## config.mk

```make
export PLATFORM = asap7
export DESIGN_NAME = instruction_fetch_unit
export DESIGN_NICKNAME = d
export VERILOG_FILES = /design/src/rtl/instruction_fetch_unit.sv
export SDC_FILE = /design/constraint.sdc
export NUM_CORES = 1
export LEC_CHECK = 0
export BUFFER_PORTS_ARGS = -buffer_cell BUFx2_ASAP7_75t_R
export CAP_MARGIN = 20
export CORE_UTILIZATION = 52
export CORNER = BC
export DETAILED_ROUTE_END_ITERATION = 8
export HOLD_SLACK_MARGIN = 5.0
export PLACE_DENSITY = 0.79
export SETUP_SLACK_MARGIN = 2.0
export SYNTH_ARGS = -nofsm -noshare
export SYNTH_HDL_FRONTEND = slang
export SYNTH_SLANG_ARGS = --single-unit
export TNS_END_PERCENT = 20
```

## constraint.sdc

```tcl
# times in ps, capacitances in fF
create_clock -name clk -period 461 [get_ports clk]
set_input_delay 69.15 -clock clk [delete_from_list [all_inputs] [get_ports clk]]
set_output_delay 69.15 -clock clk [all_outputs]
set_load 1 [all_outputs]
```

## src/rtl/instruction_fetch_unit.sv

```systemverilog
// Instruction fetch stage: drives the instruction memory request, keeps the
// architectural PC and the IF/ID pipeline register, and handles stalls and
// taken-branch redirects.
//   clk, reset         : rising-edge clock, asynchronous active-high reset
//   stall              : hold PC and IF/ID contents
//   branch_taken       : one-cycle redirect to branch_target (word aligned)
//   imem_req/imem_addr : memory request and its word address
//   imem_ready/rdata   : memory response for the current request
//   if_id_*            : IF/ID register (valid, instruction, pc)
module instruction_fetch_unit #(
  parameter logic [31:0] RESET_PC  = 32'h0000_0000,
  parameter logic [31:0] NOP_INSTR = 32'h0000_0013
) (
  input  logic        clk,
  input  logic        reset,
  input  logic        stall,
  input  logic        branch_taken,
  input  logic [31:0] branch_target,
  output logic        imem_req,
  output logic [31:0] imem_addr,
  input  logic        imem_ready,
  input  logic [31:0] imem_rdata,
  output logic        if_id_valid,
  output logic [31:0] if_id_instruction,
  output logic [31:0] if_id_pc
);

  typedef enum logic [1:0] {
    FETCH   = 2'd0,
    HOLD    = 2'd1,
    DISCARD = 2'd2
  } state_t;

  state_t      state_q, state_d;
  logic [31:0] pc_q, pc_d;
  logic [31:0] req_addr_q, req_addr_d;
  logic [31:0] hold_buf_q, hold_buf_d;
  logic        if_id_valid_q, if_id_valid_d;
  logic [31:0] if_id_instr_q, if_id_instr_d;
  logic [31:0] if_id_pc_q, if_id_pc_d;

  logic [31:0] next_addr;
  logic [31:0] target_aligned;

  assign next_addr      = req_addr_q + 32'd4;  // wraps modulo 2^32
  assign target_aligned = {branch_target[31:2], 2'b00};

  always_ff @(posedge clk or posedge reset) begin
    if (reset) begin
      state_q       <= FETCH;
      pc_q          <= RESET_PC;
      req_addr_q    <= RESET_PC;
      hold_buf_q    <= '0;
      if_id_valid_q <= 1'b0;
      if_id_instr_q <= NOP_INSTR;
      if_id_pc_q    <= RESET_PC;
    end else begin
      state_q       <= state_d;
      pc_q          <= pc_d;
      req_addr_q    <= req_addr_d;
      hold_buf_q    <= hold_buf_d;
      if_id_valid_q <= if_id_valid_d;
      if_id_instr_q <= if_id_instr_d;
      if_id_pc_q    <= if_id_pc_d;
    end
  end

  always_comb begin
    state_d       = state_q;
    pc_d          = pc_q;
    req_addr_d    = req_addr_q;
    hold_buf_d    = hold_buf_q;
    if_id_valid_d = if_id_valid_q;
    if_id_instr_d = if_id_instr_q;
    if_id_pc_d    = if_id_pc_q;

    if (branch_taken) begin
      // Redirect beats stall. An unanswered request cannot be cancelled, so
      // its response is swallowed in DISCARD before fetching from pc_q.
      if_id_valid_d = 1'b0;
      if_id_instr_d = NOP_INSTR;
      pc_d          = target_aligned;
      unique case (state_q)
        FETCH: begin
          if (imem_ready) begin
            req_addr_d = target_aligned;
            state_d    = FETCH;
          end else begin
            state_d = DISCARD;
          end
        end
        HOLD: begin
          req_addr_d = target_aligned;
          state_d    = FETCH;
        end
        DISCARD: state_d = DISCARD;
        default: state_d = FETCH;
      endcase
    end else begin
      unique case (state_q)
        FETCH: begin
          if (imem_ready) begin
            if (stall) begin
              hold_buf_d = imem_rdata;
              state_d    = HOLD;
            end else begin
              if_id_valid_d = 1'b1;
              if_id_instr_d = imem_rdata;
              if_id_pc_d    = req_addr_q;
              pc_d          = next_addr;
              req_addr_d    = next_addr;
            end
          end else if (!stall) begin
            if_id_valid_d = 1'b0;
            if_id_instr_d = NOP_INSTR;
          end
        end
        HOLD: begin
          if (!stall) begin
            if_id_valid_d = 1'b1;
            if_id_instr_d = hold_buf_q;
            if_id_pc_d    = req_addr_q;
            pc_d          = next_addr;
            req_addr_d    = next_addr;
            state_d       = FETCH;
          end
        end
        DISCARD: begin
          if (imem_ready) begin
            req_addr_d = pc_q;
            state_d    = FETCH;
          end
        end
        default: state_d = FETCH;
      endcase
    end
  end

  assign imem_req          = (state_q != HOLD);
  assign imem_addr         = req_addr_q;
  assign if_id_valid       = if_id_valid_q;
  assign if_id_instruction = if_id_instr_q;
  assign if_id_pc          = if_id_pc_q;

endmodule

```

==> flow_summary.json, run 1 <==
{
  "status": "finished clean",
  "rows": 57,
  "synth_area_leader_cell": "DFFASRHQNx1",
  "synthXorXnorAreaFrac_pct": 2.00,
  "wl_per_cell_um": 2.16,
  "cp_cell_sequence": "INVx1, AND2x2, INVx1, BUFx2",
  "final_common_cell": "BUFx2",
  "grtUsageTotal_pct": 10.9,
  "drc": 0,
  "m3_length_um": 1380,
  "cts_tree": "built",
  "ios": 167,
  "p_leak_nw": 71.5,
  "layout.cells.non_filler": 1322,
  "wirelength_m2_um": 1030,
  "fmax_mhz": 2660,
  "worstSetupPathType": "flop to primary output",
  "final-hold-violation-count": 0,
  "dr.pass1.iters": 4,
  "vdd_drop_max_uv": 3400,
  "cp_common_cell": "INVx1",
  "post-route-min-period_ps": 376,
  "grt_max_degree": 59,
  "area_delta_synth_final_pct": 19.3,
  "grt_overflow": 0,
  "drtAntennaViolNets": 0,
  "synth-compound-area-share_pct": 27.0,
  "dp_cells": 1290,
  "crit_path_end_kind": "primary output",
  "hold_path.class": "input port to asynchronous set/reset pin",
  "synth_area_leaders": "DFFASRHQNx1 48%, OA21x2 6.5%, INVx1 5.3%",
  "synth_seq_cells": 163,
  "cts_setup_buffers": 0,
  "synth_comb_area_leader": "compound AO/OA/AOI/OAI gates",
  "die_x_um": 17.7,
  "cts_root_buf": "BUFx4",
  "yosys_warnings": 1,
  "cts.clk_slew.worst_paths_ps": 13,
  "dieArea_sq_um": 314,
  "max_slew_margin_pct": 61.1,
  "synth_area_sq_um": 129,
  "report.final.slew_viol_count": 0,
  "drtIter0Drc": 237,
  "tightest_slew_ps": 125,
  "synth_top_area_share_pct": 48.0,
  "startpoint_type": "flop",
  "ys.flop_type": "DFFASRHQNx1",
  "slowest_delay_ps": 65,
  "nets": 1264,
  "cap_viol_max_count": 0,
  "ys_seq_area_share_pct": 48.0,
  "rsz0062_at_grt": "false",
  "dr_total_vias": 9787,
  "setup_viol": 0,
  "h-tree-depth": 4,
  "grt_pass1_wl_um": 4510,
  "fin_skew_ps": 4.76,
  "crit_fanout": 33,
  "clk_latency_ps": 64,
  "place_congestion": 0.560,
  "antenna_cells": 0,
  "synthArstFlopShare_pct": 100,
  "cts_made_buffers": 17,
  "clk_path_buf_depth": 2,
  "synthCells": 899,
  "vias_per_cell": 7.40,
  "syn_avg_cell_area_sq_um": 0.143,
  "grt_pass1_vias": 8660,
  "placed_area_sq_um": 148,
  "synthAdderAreaFrac_pct": 0.102,
  "core_sq_um": 241,
  "crit_family": "buffers and inverters",
  "critPathRequiredTime_ps": 392,
  "die_y_um": 17.7,
  "tns_ps": 0,
  "yosys.area_share.simple_pct": 13.8,
  "start_util_pct": 53.4,
  "cp.arrival_ps": 307,
  "port_buffers": 164,
  "final_util_pct": 63.7,
  "powerDensity_mw_per_mm2": 11300,
  "routed_wl_um": 2860,
  "cp_num_buf_inv": 3,
  "fin_crit_sh_pct": 81.6,
  "slowest_stage": "DFFASRHQNx1",
  "cts_sinks": 163,
  "cts_resized": 0,
  "synth_cell_types": 38,
  "stdcell_area_sq_um": 153,
  "cts_hold_buf": 0,
  "dr_wl_m4_um": 354,
  "hold_ws_ps": 18.4,
  "layout_common_cells": "165 x BUFx2, 163 x DFFASRHQNx1, 163 x TIEHIx1",
  "layout-drive-gt1-share_pct": 31.3,
  "place_hpwl_um": 1970
}
synthesized netlist by cell type, types with 12 or more instances:
cell type    instances
AOI21x1             15
AND3x1              41
XNOR2x2             15
OA211x2             18
AO221x1             16
NAND2x1             69
OA21x2              82
BUFx2               56
AO22x1              36
DFFASRHQNx1        163
INVx1              155
AO21x1              76
NOR2x1              16
OAI21x1             12
OR3x1               22
OAI22x1             20
power breakdown:
group / total [mW] / internal [mW] / switching (mW)
registers: 0.685 / 0.600 / 0.0858
logic: 0.550 / 0.285 / 0.265
clock network: 0.493 / 0.267 / 0.226
total: 1.73 / 1.15 / 0.577
routing by layer:
metal  up-vias  track usage, %  part of all wire (%)
M7           -               0                     0
M6           0               0                     0
M5           0            2.99                   3.2
M4         112            2.74                    12
M3         784            21.2                    48
M2        5409            26.8                    36
M1        3482               -                     -
registers in the layout (all words and copies together) (netlist names):
signal	cells
hold_buf_q	32
if_id_instruction	32
if_id_pc	32
if_id_valid	1
imem_addr	32
pc_q	32
state_q	2
cells by family (layout without fill, tap and decap cells):
logic type	count (synthesis)	in the layout
AO/OA/AOI/OAI	305	305
other	1	163
adder cells (fa/ha/maj)	1	1
XOR/XNOR	16	16
flip-flops	163	163
buffers and inverters	219	366
AND/OR/NAND/NOR	194	194
area by class of cell:
cell class                 instances  area [sq um]
timing repair buffer             178          13.6
tap                              114          3.32
clock inverter                    11          1.47
multi-input combinational        516          55.1
sequential                       163          61.8
tie                              163          7.13
inverter                         156          6.87
fill                            1245          87.6
clock buffer                      21          4.14
worst paths after layout:
| path | from | to | slack (ps) | cells after the start |
|---|---|---|---|---|
| max | state_q[0]$_DFFE_PP0P_ | imem_req | 85 | 4 |
| min | reset | if_id_instruction[5]$_DFFE_PP0P_ | 18 | 2 |
| max reg2reg | state_q[0]$_DFFE_PP0P_ | if_id_instruction[23]$_DFFE_PP0P_ | 134 | 7 |
| min reg2reg | if_id_pc[30]$_DFFE_PP0P_ | if_id_pc[30]$_DFFE_PP0P_ | 39 | 1 |
| max in group asynchronous | reset | hold_buf_q[12]$_DFFE_PP0P_ | 318 | 4 |
| min in group clk | branch_target[6] | pc_q[6]$_DFFE_PP0P_ | 18 | 2 |
metrics by stage:
| stage | worst slack, ps | power (mW) |
|---|---|---|
| 5_1_grt | 81.3 | 1.78 |
| 2_1_floorplan | 176 | 1.11 |
| 6_report | 84.9 | 1.73 |
| 3_5_place_dp | 90.8 | 1.24 |
| 4_1_cts | 95.1 | 1.73 |
| 3_3_place_gp | 91.7 | 1.24 |
(Power assumes the default switching activity.)
==> run 2: changes to the inputs <==
==> constraint.sdc (replaced) <==
# times in ps, capacitances in fF
create_clock -name clk -period 340 [get_ports clk]
set_input_delay 51 -clock clk [delete_from_list [all_inputs] [get_ports clk]]
set_output_delay 51 -clock clk [all_outputs]
set_load 1 [all_outputs]
==> flow_summary.json, run 2 (synthesis gave the netlist of run 1 again) <==
{
  "status": "finished clean",
  "die_y_um": 17.7,
  "cts_tree": "built",
  "clk_latency_ps": 64,
  "clk_path_buf_depth": 2,
  "grt_pass1_vias": 8967,
  "crit_path_end_kind": "primary output",
  "max_slew_margin_pct": 51.9,
  "vdd_drop_max_uv": 4680,
  "port_buffers": 164,
  "die_x_um": 17.7,
  "fin_crit_sh_pct": 93.2,
  "setup_ws_ps": 23.0,
  "ff2ff_setup_slack_ps": 45,
  "worstSetupPathType": "flop to primary output",
  "grt_pass1_wl_um": 4640,
  "cp_cell_sequence": "INVx1, AND2x2, INVx1, BUFx3, BUFx2",
  "place_hpwl_um": 2020,
  "cts_hold_buf": 40,
  "p_leak_nw": 74.2,
  "cts_setup_buffers": 0,
  "report.final.slew_viol_count": 0,
  "grtUsageTotal_pct": 11.3,
  "cts.clk_slew.worst_paths_ps": 13,
  "cts_resized": 0,
  "layout.cells.non_filler": 1375,
  "tns_ps": 0,
  "crit_fanout": 10,
  "core_sq_um": 241,
  "hold_path.class": "input port to asynchronous set/reset pin",
  "cts_root_buf": "BUFx4",
  "final-hold-violation-count": 0,
  "rsz0062_at_grt": "false",
  "place_congestion": 0.545,
  "final_common_cell": "BUFx2",
  "dieArea_sq_um": 314,
  "wl_per_cell_um": 2.14,
  "cap_viol_max_count": 0,
  "cts_sinks": 163,
  "nets": 1317,
  "startpoint_type": "flop",
  "cp_common_cell": "INVx1",
  "layout-drive-gt1-share_pct": 34.2,
  "dp_cells": 1300,
  "area_delta_synth_final_pct": 22.6,
  "final_util_pct": 65.4,
  "h-tree-depth": 4,
  "grt_overflow": 0,
  "dr.pass1.iters": 4,
  "cts_made_buffers": 17,
  "layout_common_cells": "208 x BUFx2, 163 x DFFASRHQNx1, 163 x TIEHIx1",
  "dr_total_vias": 10100,
  "cp_num_buf_inv": 4,
  "powerDensity_mw_per_mm2": 14800,
  "slowest_stage": "DFFASRHQNx1",
  "cp.arrival_ps": 266,
  "start_util_pct": 53.4,
  "antenna_cells": 0,
  "drtAntennaViolNets": 0,
  "fmax_mhz": 3150,
  "ios": 167,
  "drtIter0Drc": 253,
  "setup_viol": 0,
  "slowest_delay_ps": 66,
  "grt_max_degree": 57,
  "place_ws_ps": 50.8,
  "fin_skew_ps": 4.61,
  "rows": 57,
  "post-route-min-period_ps": 317,
  "critPathRequiredTime_ps": 289,
  "drc": 0,
  "routed_wl_um": 2940,
  "tightest_slew_ps": 154,
  "vias_per_cell": 7.31,
  "crit_family": "buffers and inverters"
}
## run 2: cell types whose count changed in the layout (fill, tap and decap cells not counted), sizes merged
| cell | previous run | this run |
|---|---|---|
| CKINVDC | 2 | 4 |
| BUF | 199 | 249 |
| INV | 165 | 166 |
## run 2: layout make-up
cell class / count / area (sq um)
Fill cell: 1232 / 83.3
Sequential cell: 163 / 61.8
Multi-Input combinational cell: 516 / 55.1
Timing Repair Buffer: 231 / 17.7
Tie cell: 163 / 7.13
Inverter: 156 / 6.87
Clock buffer: 18 / 3.44
Tap cell: 114 / 3.32
Clock inverter: 14 / 2.29
## run 2: final timing paths
path,from,end,depth (start not counted)
setup / recovery,state_q[0]$_DFFE_PP0P_,imem_req,5
hold / removal,reset,if_id_pc[12]$_DFFE_PP0P_,2
setup reg to reg,imem_addr[4]$_DFFE_PP0P_,pc_q[28]$_DFFE_PP0P_,6
hold reg to reg,pc_q[24]$_DFFE_PP0P_,pc_q[24]$_DFFE_PP0P_,1
max in group asynchronous,reset,pc_q[4]$_DFFE_PP0P_,3
min in group clk,branch_target[22],pc_q[22]$_DFFE_PP0P_,4
## run 2: worst register-to-register path: stages (launching register included)
cell and delay, ps:
DFFASRHQNx1 56, OR5x1 45, OR4x2 49, OR3x2 50
OR4x1 41, XNOR2x2 24, AO221x1 17
## run 2: per-stage QoR
step,hold WS (ps),power [mW],instance area [sq um]
global route,9.84,2.40,158
CTS,6.73,2.33,157
detailed placement,38.0,1.69,149
finish,6.76,2.33,158
global placement,38.0,1.68,149
floorplan,36.5,1.50,136
## run 2: routing by layer
metal / vias to the layer above / GRT usage [%] / routed length, um / share of wire, %
M6: 0 / 0 / 0 / 0
M7: - / 0 / 0 / 0
M4: 116 / 3.24 / 395 / 13
M3: 892 / 22.2 / 1430 / 49
M1: 3588 / - / - / -
M5: 0 / 2.81 / 83 / 2.8
M2: 5455 / 27.2 / 1030 / 35
## run 2: power breakdown
| part | internal (mW) | leakage (nW) | switching, mW |
|---|---|---|---|
| Sequential | 0.813 | 18.9 | 0.116 |
| Clock | 0.314 | 4.40 | 0.323 |
| Combinational | 0.399 | 50.9 | 0.365 |
| Total | 1.53 | 74.2 | 0.805 |
==> run 3: changes to the inputs <==
--- a/config.mk
+++ b/config.mk
@@ -5,13 +5,13 @@
 export SDC_FILE = /design/constraint.sdc
 export NUM_CORES = 1
 export LEC_CHECK = 0
-export BUFFER_PORTS_ARGS = -buffer_cell BUFx2_ASAP7_75t_R
 export CAP_MARGIN = 20
-export CORE_UTILIZATION = 52
+export CORE_UTILIZATION = 60
 export CORNER = BC
 export DETAILED_ROUTE_END_ITERATION = 8
+export DONT_BUFFER_PORTS = 1
 export HOLD_SLACK_MARGIN = 5.0
-export PLACE_DENSITY = 0.79
+export PLACE_DENSITY = 0.78
 export SETUP_SLACK_MARGIN = 2.0
 export SYNTH_ARGS = -nofsm -noshare
 export SYNTH_HDL_FRONTEND = slang
==> constraint.sdc (replaced) <==
# times in ps, capacitances in fF
create_clock -name clk -period 350 [get_ports clk]
set_input_delay 52.5 -clock clk [delete_from_list [all_inputs] [get_ports clk]]
set_output_delay 52.5 -clock clk [all_outputs]
set_load 1 [all_outputs]
==> flow_summary.json, run 3 (synthesis gave the netlist of run 1 again) <==
{
  "status": "finished clean",
  "slowest_delay_ps": 56,
  "drtAntennaViolNets": 0,
  "p_seq_share_pct": 41.1,
  "startpoint_type": "flop",
  "gr-max-usage-layer": "M2",
  "dp_cells": 1122,
  "final-hold-violation-count": 0,
  "dr_total_vias": 9540,
  "crit_family": "simple AND/OR/NAND/NOR gates",
  "crit_fanout": 13,
  "ios": 167,
  "fin_skew_ps": 5.43,
  "cp_num_buf_inv": 1,
  "pwr-share-clk_pct": 28.8,
  "die_y_um": 16.6,
  "setup_viol": 0,
  "slowest_stage": "DFFASRHQNx1",
  "worstSetupPathType": "flop to flop",
  "tightest_slew_ps": 148,
  "cts_sinks": 163,
  "switching_share_pct": 34.1,
  "rsz0062_at_grt": "false",
  "drtIter0Drc": 275,
  "cp_cell_sequence": "OR5x1, OR4x2, OR3x2, OR4x1, XNOR2x2, AO221x1, BUFx2",
  "layout-drive-gt1-share_pct": 28.3,
  "place_congestion": 0.561,
  "drc": 0,
  "layout.cells.non_filler": 1263,
  "core_sq_um": 209,
  "rows": 53,
  "routed_wl_um": 2840,
  "grt_util_m2_pct": 28.8,
  "clk_latency_ps": 64,
  "cp_num_cells": 7,
  "hold_path.class": "input port to flop",
  "place_hpwl_um": 1850,
  "fmax_mhz": 3300,
  "grt_pass1_vias": 8519,
  "port_buffers": 0,
  "vdd_drop_max_uv": 4800,
  "crit_path_end_kind": "flop",
  "reg2reg_depth": 7,
  "switching_power_mw": 0.750,
  "final_util_pct": 71.8,
  "antenna_cells": 0,
  "placed_area_sq_um": 136,
  "powerDensity_mw_per_mm2": 14700,
  "report.final.slew_viol_count": 0,
  "wl_per_cell_um": 2.25,
  "die_x_um": 16.6,
  "grt_max_degree": 57,
  "dr.pass1.iters": 4,
  "grtUsageTotal_pct": 12.4,
  "cts_root_buf": "BUFx4",
  "p_int_mw": 1.45,
  "nets": 1213,
  "area_delta_synth_final_pct": 16.4,
  "cts_tree": "built",
  "start_util_pct": 61.6,
  "grt_util_m4_pct": 4.13,
  "max_slew_margin_pct": 53.8,
  "critPathRequiredTime_ps": 400,
  "cts_made_buffers": 17,
  "p_leak_nw": 68.7,
  "post-route-min-period_ps": 303,
  "h-tree-depth": 4,
  "stdcell_area_sq_um": 150,
  "hold_path_depth": 2,
  "fin_crit_sh_pct": 86.7,
  "layout_common_cells": "163 x DFFASRHQNx1, 163 x TIEHIx1, 154 x INVx1",
  "power.share.combinational_pct": 30.1,
  "cap_viol_max_count": 0,
  "fillers": 1074,
  "grt_pass1_wl_um": 4490,
  "cts_setup_buffers": 0,
  "p_total_mw": 2.20,
  "tns_ps": 0,
  "use_m3_pct": 24.9,
  "cts.clk_slew.worst_paths_ps": 15,
  "grt_overflow": 0,
  "dieArea_sq_um": 277,
  "cp.arrival_ps": 353,
  "vias_per_cell": 7.55,
  "clk_path_buf_depth": 2
}
## run 3: path summary, 6_finish.rpt
| kind | slack, ps | startpoint | endpoint |
|---|---|---|---|
| worst max-delay path | 47 | imem_addr[4]$_DFFE_PP0P_ | pc_q[28]$_DFFE_PP0P_ |
| worst max register to register | 47 | imem_addr[4]$_DFFE_PP0P_ | pc_q[28]$_DFFE_PP0P_ |
| worst min-delay path | 6 | branch_taken | pc_q[5]$_DFFE_PP0P_ |
| max in group asynchronous | 241 | reset | pc_q[20]$_DFFE_PP0P_ |
| min in group asynchronous | 8 | reset | if_id_instruction[2]$_DFFE_PP0P_ |
| worst min register to register | 39 | if_id_instruction[4]$_DFFE_PP1P_ | if_id_instruction[4]$_DFFE_PP1P_ |
## run 3: power groups by stage
| stage | sequential, mW | clock (mW) | combinational [mW] |
|---|---|---|---|
| after floorplan | 0.899 | 0 | 0.559 |
| after global placement | 0.913 | 0 | 0.592 |
| after detailed placement | 0.915 | 0 | 0.597 |
| after CTS | 0.902 | 0.636 | 0.660 |
| after global routing | 0.911 | 0.656 | 0.694 |
| final | 0.903 | 0.633 | 0.661 |
## run 3: per-stage QoR
step	setup slack [ps]	hold slack, ps
6_report	46.6	6.15
4_1_cts	48.8	5.15
3_5_place_dp	64.5	38.3
3_3_place_gp	65.5	38.2
2_1_floorplan	67.1	36.5
5_1_grt	37.5	5.58
## run 3: layout make-up
cell class / instances / area [sq um] / share of cell area (%)
Tap cell: 106 / 3.09 / 2.06
Inverter: 156 / 6.87 / 4.59
Sequential cell: 163 / 61.8 / 41.3
Multi-Input combinational cell: 516 / 55.1 / 36.8
Clock inverter: 13 / 2.39 / 1.60
Timing Repair Buffer: 127 / 9.70 / 6.47
Clock buffer: 19 / 3.67 / 2.45
Tie cell: 163 / 7.13 / 4.76
## run 3: layer usage
layer,part of all wire (%),vias to the layer above,routed length (um)
M1,-,3380,-
M2,33,5243,923
M3,49,806,1390
M4,15,111,415
M5,3.9,0,110
M6,0,0,0
M7,0,-,0
## run 3: timing repair
action	in CTS	in global routing
hold buffers	109	0
gates resized for setup	0	0
hold endpoints to repair	87	0
setup endpoints to repair	0	0
